File: src/rtl/rr_req_arbiter.sv
// rtl/rr_req_arbiter.sv - round-robin arbiter with bounded hold time and registered one-hot grant
// Optional ARB_LOCK_EN adds a lock input that suppresses preemption while a grant is held.
module rr_req_arbiter #(
  parameter int N        = 4,
  parameter int MAX_HOLD = 8
) (
  input  logic                 clk,
  input  logic                 rst,
  input  logic [N-1:0]         req,
`ifdef ARB_LOCK_EN
  input  logic                 lock,
`endif
  output logic [N-1:0]         grant,
  output logic                 grant_valid,
  output logic [$clog2(N)-1:0] grant_idx,
  output logic                 any_req
);

  localparam int IDX_W = $clog2(N);
  localparam int HC_W  = $clog2(MAX_HOLD + 1);
  localparam logic [HC_W-1:0] HOLD_LAST = HC_W'(MAX_HOLD - 1);
  localparam logic [N-1:0]    ONE       = N'(1);

  typedef enum logic {ST_IDLE, ST_GRANT} state_t;

  state_t            r_state, w_state_nxt;
  logic [N-1:0]      r_grant, w_grant_nxt;
  logic              r_valid, w_valid_nxt;
  logic [IDX_W-1:0]  r_idx,   w_idx_nxt;
  logic [IDX_W-1:0]  r_last,  w_last_nxt;
  logic [HC_W-1:0]   r_hold,  w_hold_nxt;
  logic [N-1:0]      w_search_req;
  logic [IDX_W-1:0]  w_pick;
  logic              w_lock;

`ifdef ARB_LOCK_EN
  assign w_lock = lock;
`else
  assign w_lock = 1'b0;
`endif

  // First set bit searching upward from base+1 with wrap; base itself is checked last.
  function automatic logic [IDX_W-1:0] f_pick(input logic [N-1:0] r, input logic [IDX_W-1:0] base);
    logic [IDX_W-1:0] res;
    logic             found;
    int               j;
    res   = '0;
    found = 1'b0;
    for (int off = 1; off <= N; off++) begin
      j = (int'(base) + off) % N;
      if (!found && r[j]) begin
        found = 1'b1;
        res   = IDX_W'(j);
      end
    end
    return res;
  endfunction

  // While granting, the holder is masked out so a preempt always moves to someone else.
  assign w_search_req = (r_state == ST_GRANT) ? (req & ~r_grant) : req;
  assign w_pick       = f_pick(w_search_req, r_last);
  assign any_req      = |req;

  always_comb begin
    w_state_nxt = r_state;
    w_grant_nxt = r_grant;
    w_valid_nxt = r_valid;
    w_idx_nxt   = r_idx;
    w_last_nxt  = r_last;
    w_hold_nxt  = r_hold;
    case (r_state)
      ST_IDLE: begin
        if (|req) begin
          w_state_nxt = ST_GRANT;
          w_grant_nxt = ONE << w_pick;
          w_valid_nxt = 1'b1;
          w_idx_nxt   = w_pick;
          w_last_nxt  = w_pick;
          w_hold_nxt  = '0;
        end
      end
      ST_GRANT: begin
        if (!req[r_idx]) begin
          w_state_nxt = ST_IDLE;
          w_grant_nxt = '0;
          w_valid_nxt = 1'b0;
          w_hold_nxt  = '0;
        end else if (r_hold < HOLD_LAST) begin
          w_hold_nxt = r_hold + HC_W'(1);
        end else if ((|w_search_req) && !w_lock) begin
          w_grant_nxt = ONE << w_pick;
          w_idx_nxt   = w_pick;
          w_last_nxt  = w_pick;
          w_hold_nxt  = '0;
        end
      end
    endcase
  end

  always_ff @(posedge clk or posedge rst) begin
    if (rst) begin
      r_state <= ST_IDLE;
      r_grant <= '0;
      r_valid <= 1'b0;
      r_idx   <= '0;
      r_last  <= IDX_W'(N - 1);
      r_hold  <= '0;
    end else begin
      r_state <= w_state_nxt;
      r_grant <= w_grant_nxt;
      r_valid <= w_valid_nxt;
      r_idx   <= w_idx_nxt;
      r_last  <= w_last_nxt;
      r_hold  <= w_hold_nxt;
    end
  end

  assign grant       = r_grant;
  assign grant_valid = r_valid;
  assign grant_idx   = r_idx;

endmodule

File: config.mk
export PLATFORM = asap7
export DESIGN_NAME = rr_req_arbiter
export DESIGN_NICKNAME = d
export VERILOG_FILES = /design/src/rtl/rr_req_arbiter.sv
export SDC_FILE = /design/constraint.sdc
export NUM_CORES = 1
export LEC_CHECK = 0
export ABC_AREA = 0
export ABC_CLOCK_PERIOD_IN_PS = 565
export BUFFER_PORTS_ARGS = -buffer_cell BUFx4_ASAP7_75t_R
export CAP_MARGIN = 20
export CORE_MARGIN = 1
export CORE_UTILIZATION = 45
export CORNER = BC
export CTS_CLUSTER_DIAMETER = 40
export DETAILED_ROUTE_END_ITERATION = 16
export GPL_TIMING_DRIVEN = 0
export PLACE_DENSITY_LB_ADDON = 0.12
export SLEW_MARGIN = 20
export SYNTH_ARGS = -nofsm -noshare
export SYNTH_HDL_FRONTEND = slang
export SYNTH_SLANG_ARGS = --single-unit
File: constraint.sdc
# times in ps, capacitances in fF
create_clock -name clk -period 565 [get_ports clk]
set_clock_uncertainty 20 [all_clocks]
set_input_delay 56.5 -clock clk [delete_from_list [all_inputs] [get_ports clk]]
set_output_delay 56.5 -clock clk [all_outputs]
set_load 2 [all_outputs]
==> out/results.ini, run 1 <==
[run_status]
status=finished, final reports clean

[clocking]
cts_root_buffer=BUFx2
cts_resized=0
cts.sink_count=13
cts_inserted_buffers=3
cts_tree=built
post-cts-setup-buffers=0
clkTransAtPathRegs_ps=18
hold_buffers=0
htree_levels=1
clock_path_buffers=2
clk_latency_ps=31

[timing]
tightest_slew_ps=84.38
hold_viol_final=0
tns_ps=0
max_freq_ghz=4.394
drv_slew=0
rsz0062_at_grt=no
layout_min_cycle_time_ps=227.6
period_share_pct=40.28
maxSlewHeadroom_pct=73.63
setup_viol=0

[synth]
yosys_warnings=1
synth_flop_cell=DFFASRHQNx1
ys_seq_area_share_pct=30.67
yosysUniqueCellTypes=31
syn_inst=121
yosys_register_bits=13
synth.cell_area_um2=16.07
syn_avg_cell_area_um2=0.1328
async_reset_ff_share_pct=100.0

[worst_hold_path]
hold_class=flip-flop to flip-flop
hold_depth=1
holdPathEnd=grant_idx[1]
hold_path.startpoint=grant_idx[1]

[finish]
nNetsFinal=156
fillCellCount=195
area_growth_pct=20.33
multi_input_area_um2=9.535
drive_above_1_share_pct=41.61
seq_area_um2=4.928
antenna_cells=0

[power_and_ir_drop]
pwr_density_cell_nw_per_um2=16690
vdd_drop_max_uv=3187
p_leak_uw=0.01015
p_total_uw=322.7

[drt]
avgRoutedWirePerCell_um=1.597
ant_nets=0
dr.pass1.iters=2
wl_m3_um=150
drtIter0Drc=25
m2Wirelength_um=126
m4_length_um=19
via_count=1197
drcViolationCount=0
drt-total-wl_um=305
vias_per_cell=6.267

[floorplanning]
dieArea_um2=63.60
die_x_um=7.975
pin_count=14
core_um2=33.68
die_h_um=7.975
rows=21
initial_core_util_pct=47.70

[global_routing]
grt-ovfl-total=0
first_global_vias=1130
track_usage_pct=6.583
grt_max_degree=14
grt_pass1_wl_um=513

[critical_path]
cp_max_fo=6
path_class=primary input to primary output
cp.arrival_ps=151
crit_required_ps=489
worst_setup_path_start_kind=primary input
r2r_start=r_last[0]
r2r_slack_ps=338
rr_worst_depth=8
crit_path_end_kind=primary output
r2r_end=grant[1]

[job]
cap_violations=0

[place]
port_buffers=12
post-dp-hpwl_um=239.4
routabilityCongestion=0.4719

[sequential cells by signal, indices dropped and copies added, names as in the netlist]
signal,flops
grant,4
grant_idx,2
grant_valid,1
r_hold,3
r_last,2
r_state,1
[logic make-up after synthesis]
logic type      count (synthesis)  synth area share, %
simple gates                   40                24.77
buf+inv                        21                9.710
compound gates                 46                34.57
flops                          13                30.67
other cells                     1               0.2722
[metrics by stage]
step                hold slack, ps  std cells  setup slack [ps]  area, um^2  utilization, %
floorplan                    20.76        133             344.7       16.59               -
global placement             22.20        187             321.6       19.04           56.54
detailed placement           22.45        187             321.8       19.04           56.54
CTS                          22.51        191             337.5       19.33           57.40
global route                 24.01        191             333.0       19.33           57.40
finish                       22.54        191             337.4       19.33           57.40
[final cells by class]
type	instances	share of cell area, %
repair buffers	12	6.335
inverters	14	3.318
plain buffers	7	4.751
flip-flops and latches	13	25.49
well taps	42	6.335
clock buffers	4	1.508
tie cells	13	2.941
multi-input cells	86	49.32
[cell usage in the layout (no fill, tap or decap), types with 2 or more instances in the layout]
cell	n
NOR2x1	13
DFFASRHQNx1	13
TIEHIx1	13
INVx1	12
AO21x1	12
BUFx4	12
NAND2x1	9
AND2x2	9
OA211x2	8
OA21x2	6
BUFx2	5
BUFx6f	5
OAI21x1	4
AO211x2	3
INVx2	2
OR3x1	2
AND2x4	2
AO33x2	2
AO21x2	2
OAI22x1	2
AOI21x1	2
[how the worst max path moves through the flow]
stage / end / cells past startpoint / from / slack (ps)
after floorplan: grant[1] / 8 / req[0] / 345
after global placement: grant[3] / 9 / req[3] / 322
after detailed placement: grant[1] / 9 / req[3] / 322
after CTS: any_req / 5 / req[3] / 337
after global routing: grant[3] / 6 / r_state / 333
final: any_req / 5 / req[3] / 337
[synthesized netlist by cell type, types with 2 or more instances]
cell         count  area share, %
AND2x2           9            4.9
AND2x4           2            1.8
AO211x2          3            4.4
AO21x1          12            6.5
AO21x2           2            1.3
AO33x2           2            1.8
AOI21x1          2            1.5
BUFx6f           5            4.5
DFFASRHQNx1     13             31
INVx1           12            3.3
INVx2            2           0.73
NAND2x1          9            4.9
NOR2x1          13            7.1
OA211x2          8            5.8
OA21x2           6            3.8
OAI21x1          4            2.9
OAI22x1          2            1.8
OR3x1            2            1.1
[power by group]
part / internal, uW / leakage (uW) / total, uW / switching (uW)
Clock: 9.43 / 0.000174 / 21.5 / 12.0
Sequential: 53.2 / 0.00145 / 69.6 / 16.4
Combinational: 115 / 0.00853 / 232 / 116
Total: 178 / 0.0102 / 323 / 145
[worst max-delay path, stage by stage]
cell	delay [ps]
BUFx4	18
OR2x2	18
OR3x1	23
BUFx6f	15
BUFx4	19
[layer usage]
| metal | vias to the layer above | GRT usage, % | part of all wire, % |
|---|---|---|---|
| M1 | 458 | - | - |
| M2 | 676 | 15.86 | 41 |
| M3 | 51 | 12.78 | 49 |
| M4 | 12 | 1.844 | 6.2 |
| M5 | 0 | 1.796 | 2.6 |
| M6 | 0 | 0 | 0 |
| M7 | - | 0 | 0 |
Note: power is estimated with default switching activity, not from simulation.
==> run 2: changes to the inputs <==
ABC_CLOCK_PERIOD_IN_PS = 230   (was 565)
clock period = 230 ps   (was 565 ps; I/O delays follow)
==> out/results.ini, run 2 (same netlist as run 1, synthesis figures left out) <==
[floorplanning]
initial_core_util_pct=47.70
pin_count=14
core_um2=33.68
die_x_um=7.975
dieArea_um2=63.60
die_h_um=7.975
rows=21

[power_and_ir_drop]
power_switching_uw=361.5
netSwitchingFraction_pct=43.97
power_frac_comb_pct=73.0
p_total_uw=822.1
vdd_drop_max_uv=8101
seq_power_share_pct=20.7
power.internal_uw=460.6
pwr_density_cell_nw_per_um2=41280
clkPwrFrac_pct=6.4
p_leak_uw=0.01071

[critical_path]
cpLargestDelayFamily=compound AO/OA/AOI/OAI gates
cp_max_fo=10
crit_required_ps=228
crit_path_top_delay_cell=DFFASRHQNx1
path_class=flip-flop to flip-flop
crit_path_end_kind=flip-flop
max_stage_delay_ps=44
cp.arrival_ps=224
cp.buffers_inverters=2
worst_setup_path_start_kind=flip-flop
path_cells=BUFx6f, BUFx12f, AND2x2, AO21x1, OA21x2, AO33x2, NOR3x2, AO21x2

[worst_hold_path]
hold_class=primary input to async pin

[drt]
vias_per_cell=6.153
highest_layer=M5
m2Wirelength_um=127
wl_m3_um=153
avgRoutedWirePerCell_um=1.571
ant_nets=0
drtIter0Drc=21
dr.pass1.iters=2
via_count=1206
drcViolationCount=0
m4_length_um=17
drt-total-wl_um=308

[timing]
drv_slew=0
setup_viol=0
rsz0062_at_grt=no
tns_ps=0
layout_min_cycle_time_ps=225.2
tightest_slew_ps=84.30
setup_slack_ps=4.841
hold_viol_final=0
period_share_pct=97.90
maxSlewHeadroom_pct=73.66
max_freq_ghz=4.441

[finish]
nNetsFinal=161
finalNonFillerCells=196
mostFrequentLayoutCells=NOR2x1, DFFASRHQNx1, TIEHIx1
drive_above_1_share_pct=44.81
antenna_cells=0
area_growth_pct=23.96
largest_reg_flops=4

[job]
cap_violations=0

[place]
dp_cells=187
port_buffers=12
routabilityCongestion=0.4719
place_ws_ps=4.992
post-dp-hpwl_um=239.4

[clocking]
htree_levels=1
cts_root_buffer=BUFx2
clkTransAtPathRegs_ps=18
cts_tree=built
cts.sink_count=13
clk_latency_ps=31
clock_path_buffers=2
cts_inserted_buffers=3

[global_routing]
grt-ovfl-total=0
grt_max_degree=14
grt_pass1_wl_um=513
track_usage_pct=6.583
first_global_vias=1130

[run_status]
status=finished, final reports clean

## run 2: area by class of cell
class | instances | area (um^2)
tap | 42 | 1.225
fill | 196 | 13.76
multi-input combinational | 86 | 9.564
inverter | 14 | 0.6561
buffer | 7 | 1.035
sequential | 13 | 4.928
tie | 13 | 0.5686
clock buffer | 4 | 0.2916
timing repair buffer | 17 | 1.648
## run 2: stage by stage
stage	utilization [%]	cell area, um^2	hold WS [ps]
after detailed placement	56.54	19.04	22.45
final	59.13	19.92	5.280
after global routing	59.13	19.92	7.572
after CTS	57.62	19.41	5.983
after global placement	56.54	19.04	22.20
after floorplan	-	16.59	6.451
## run 2: worst paths after layout
check,start,to,slack (ps),cells past startpoint
min in group clk,req[0],r_hold[1],21,5
max in group asynchronous,rst,r_last[0],145,3
worst min register to register,grant_idx[1],grant_idx[1],23,1
worst max-delay path,r_last[0],grant[1],5,8
worst min-delay path,rst,r_hold[2],5,3
worst max register to register,r_last[0],grant[1],5,8
## run 2: timing repair
action / 4_1_cts / 5_1_grt
setup buffers: 0 / 4
hold buffers: 1 / 0
endpoints found under the setup margin: 0 / 3
endpoints found under the hold margin: 11 / 0
gates resized for setup: 0 / 4
## run 2: power by group through the flow
| stage | clock network [uW] | logic, uW | registers, uW |
|---|---|---|---|
| 2_1_floorplan | 0 | 493 | 168 |
| 3_3_place_gp | 0 | 562 | 172 |
| 3_5_place_dp | 0 | 569 | 173 |
| 4_1_cts | 53.0 | 571 | 171 |
| 5_1_grt | 55.0 | 622 | 173 |
| 6_report | 52.2 | 600 | 170 |
## run 2: metal layers
| layer | vias to the layer above | GRT usage [%] |
|---|---|---|
| M2 | 678 | 15.86 |
| M7 | - | 0 |
| M1 | 468 | - |
| M4 | 11 | 1.844 |
| M3 | 49 | 12.78 |
| M6 | 0 | 0 |
| M5 | 0 | 1.796 |
## run 2: tightest hold or removal path: cells and delay by family
family | cells | cell delay (ps)
buffers and inverters | 3 | 61
==> run 3: changes to the inputs <==
ABC_CLOCK_PERIOD_IN_PS = 240   (was 230)
clock period = 240 ps   (was 230 ps; I/O delays follow)
==> out/results.ini, run 3 (same netlist as run 1, synthesis figures left out) <==
[run_status]
status=finished, final reports clean

[power_and_ir_drop]
vdd_drop_max_uv=7506
p_leak_uw=0.01020
pwr_density_cell_nw_per_um2=39160

[drt]
highest_layer=M5
via_count=1201
drt-total-wl_um=304
drtIter0Drc=21
drcViolationCount=0
ant_nets=0
vias_per_cell=6.255
m4_length_um=17
m2Wirelength_um=127
wl_m3_um=150
dr.pass1.iters=2
avgRoutedWirePerCell_um=1.583

[place]
routabilityCongestion=0.4719
port_buffers=12
post-dp-hpwl_um=239.4

[timing]
max_freq_ghz=4.399
tightest_slew_ps=84.60
tns_ps=0
setup_viol=0
period_share_pct=94.71
maxSlewHeadroom_pct=73.56
hold_ws_ps=6.239
drv_slew=0
rsz0062_at_grt=no
hold_viol_final=0
layout_min_cycle_time_ps=227.3

[critical_path]
rr_worst_depth=8
crit_path_top_delay_cell=DFFASRHQNx1
r2r_start=r_last[0]
r2r_end=grant[1]
cp_max_fo=10
path_cells=BUFx6f, BUFx6f, AND2x2, AO21x1, OA21x2, AO33x2, NOR3x2, AO21x2
crit_path_frequent_cell=BUFx6f
r2r_slack_ps=13
path_class=flip-flop to flip-flop
worst_setup_path_start_kind=flip-flop
cp.arrival_ps=226
max_stage_delay_ps=44
crit_required_ps=238
crit_path_end_kind=flip-flop

[floorplanning]
dieArea_um2=63.60
core_um2=33.68
rows=21
die_h_um=7.975
pin_count=14
initial_core_util_pct=47.70
die_x_um=7.975

[job]
cap_violations=0

[finish]
mostFrequentLayoutCells=NOR2x1, DFFASRHQNx1, TIEHIx1
nNetsFinal=157
final_util_pct=57.62
drive_above_1_share_pct=42.00
antenna_cells=0
largest_reg_flops=4
area_growth_pct=20.78

[clocking]
cts_tree=built
cts.sink_count=13
clk_latency_ps=31
post-cts-setup-buffers=0
cts_root_buffer=BUFx2
htree_levels=1
clkTransAtPathRegs_ps=18
cts_inserted_buffers=3
clock_path_buffers=2

[global_routing]
grt_pass1_wl_um=513
grt-ovfl-total=0
track_usage_pct=6.583
grt_max_degree=14
first_global_vias=1130

[worst_hold_path]
hold_class=primary input to async pin

-- run 3: cell types whose count changed in the layout (fill, tap and decap cells not counted), sizes merged --
cell and change:
BUF -4
-- run 3: repair_timing --
item,CTS,global route
gates resized for setup,0,0
endpoints found under the hold margin,11,0
hold buffers,1,0
-- run 3: worst max path at each step --
stage / start / end / slack [ps]
floorplan: r_last[0] / grant[3] / 23
global placement: r_last[0] / grant[3] / 16
detailed placement: r_last[0] / grant[3] / 15
CTS: r_last[0] / grant[1] / 13
global route: r_state / grant[3] / 8
finish: r_last[0] / grant[1] / 13
-- run 3: power by group --
part	internal (uW)	total [uW]	switching [uW]
Clock	22.2	50.4	28.2
Combinational	272	546	274
Sequential	125	164	38.5
Total	419	760	341
-- run 3: layer usage --
| layer | vias to the layer above | GRT usage [%] |
|---|---|---|
| M1 | 460 | - |
| M2 | 683 | 15.86 |
| M3 | 47 | 12.78 |
| M4 | 11 | 1.844 |
| M5 | 0 | 1.796 |
| M6 | 0 | 0 |
| M7 | - | 0 |
-- run 3: final cells by class --
| cell class | instances | area (um^2) |
|---|---|---|
| Timing Repair Buffer | 13 | 1.298 |
| Inverter | 14 | 0.6415 |
| Tap cell | 42 | 1.225 |
| Sequential cell | 13 | 4.928 |
| Tie cell | 13 | 0.5686 |
| Multi-Input combinational cell | 86 | 9.535 |
| Buffer | 7 | 0.9185 |
| Fill cell | 194 | 14.27 |
| Clock buffer | 4 | 0.2916 |
-- run 3: critical path, delay by kind of cell (launching register included) --
family	cells	cell delay (ps)
buf+inv	2	34
compound gates	4	80
simple gates	2	33
flops	1	44
-- run 3: metrics by stage --
stage | total power [uW] | instance area (um^2) | cells | worst slack [ps]
4_1_cts | 761.9 | 19.41 | 192 | 13.35
2_1_floorplan | 634.4 | 16.59 | 133 | 23.33
6_report | 759.9 | 19.41 | 192 | 12.70
3_3_place_gp | 703.9 | 19.04 | 187 | 16.46
5_1_grt | 785.6 | 19.41 | 192 | 8.024
3_5_place_dp | 711.0 | 19.04 | 187 | 14.99
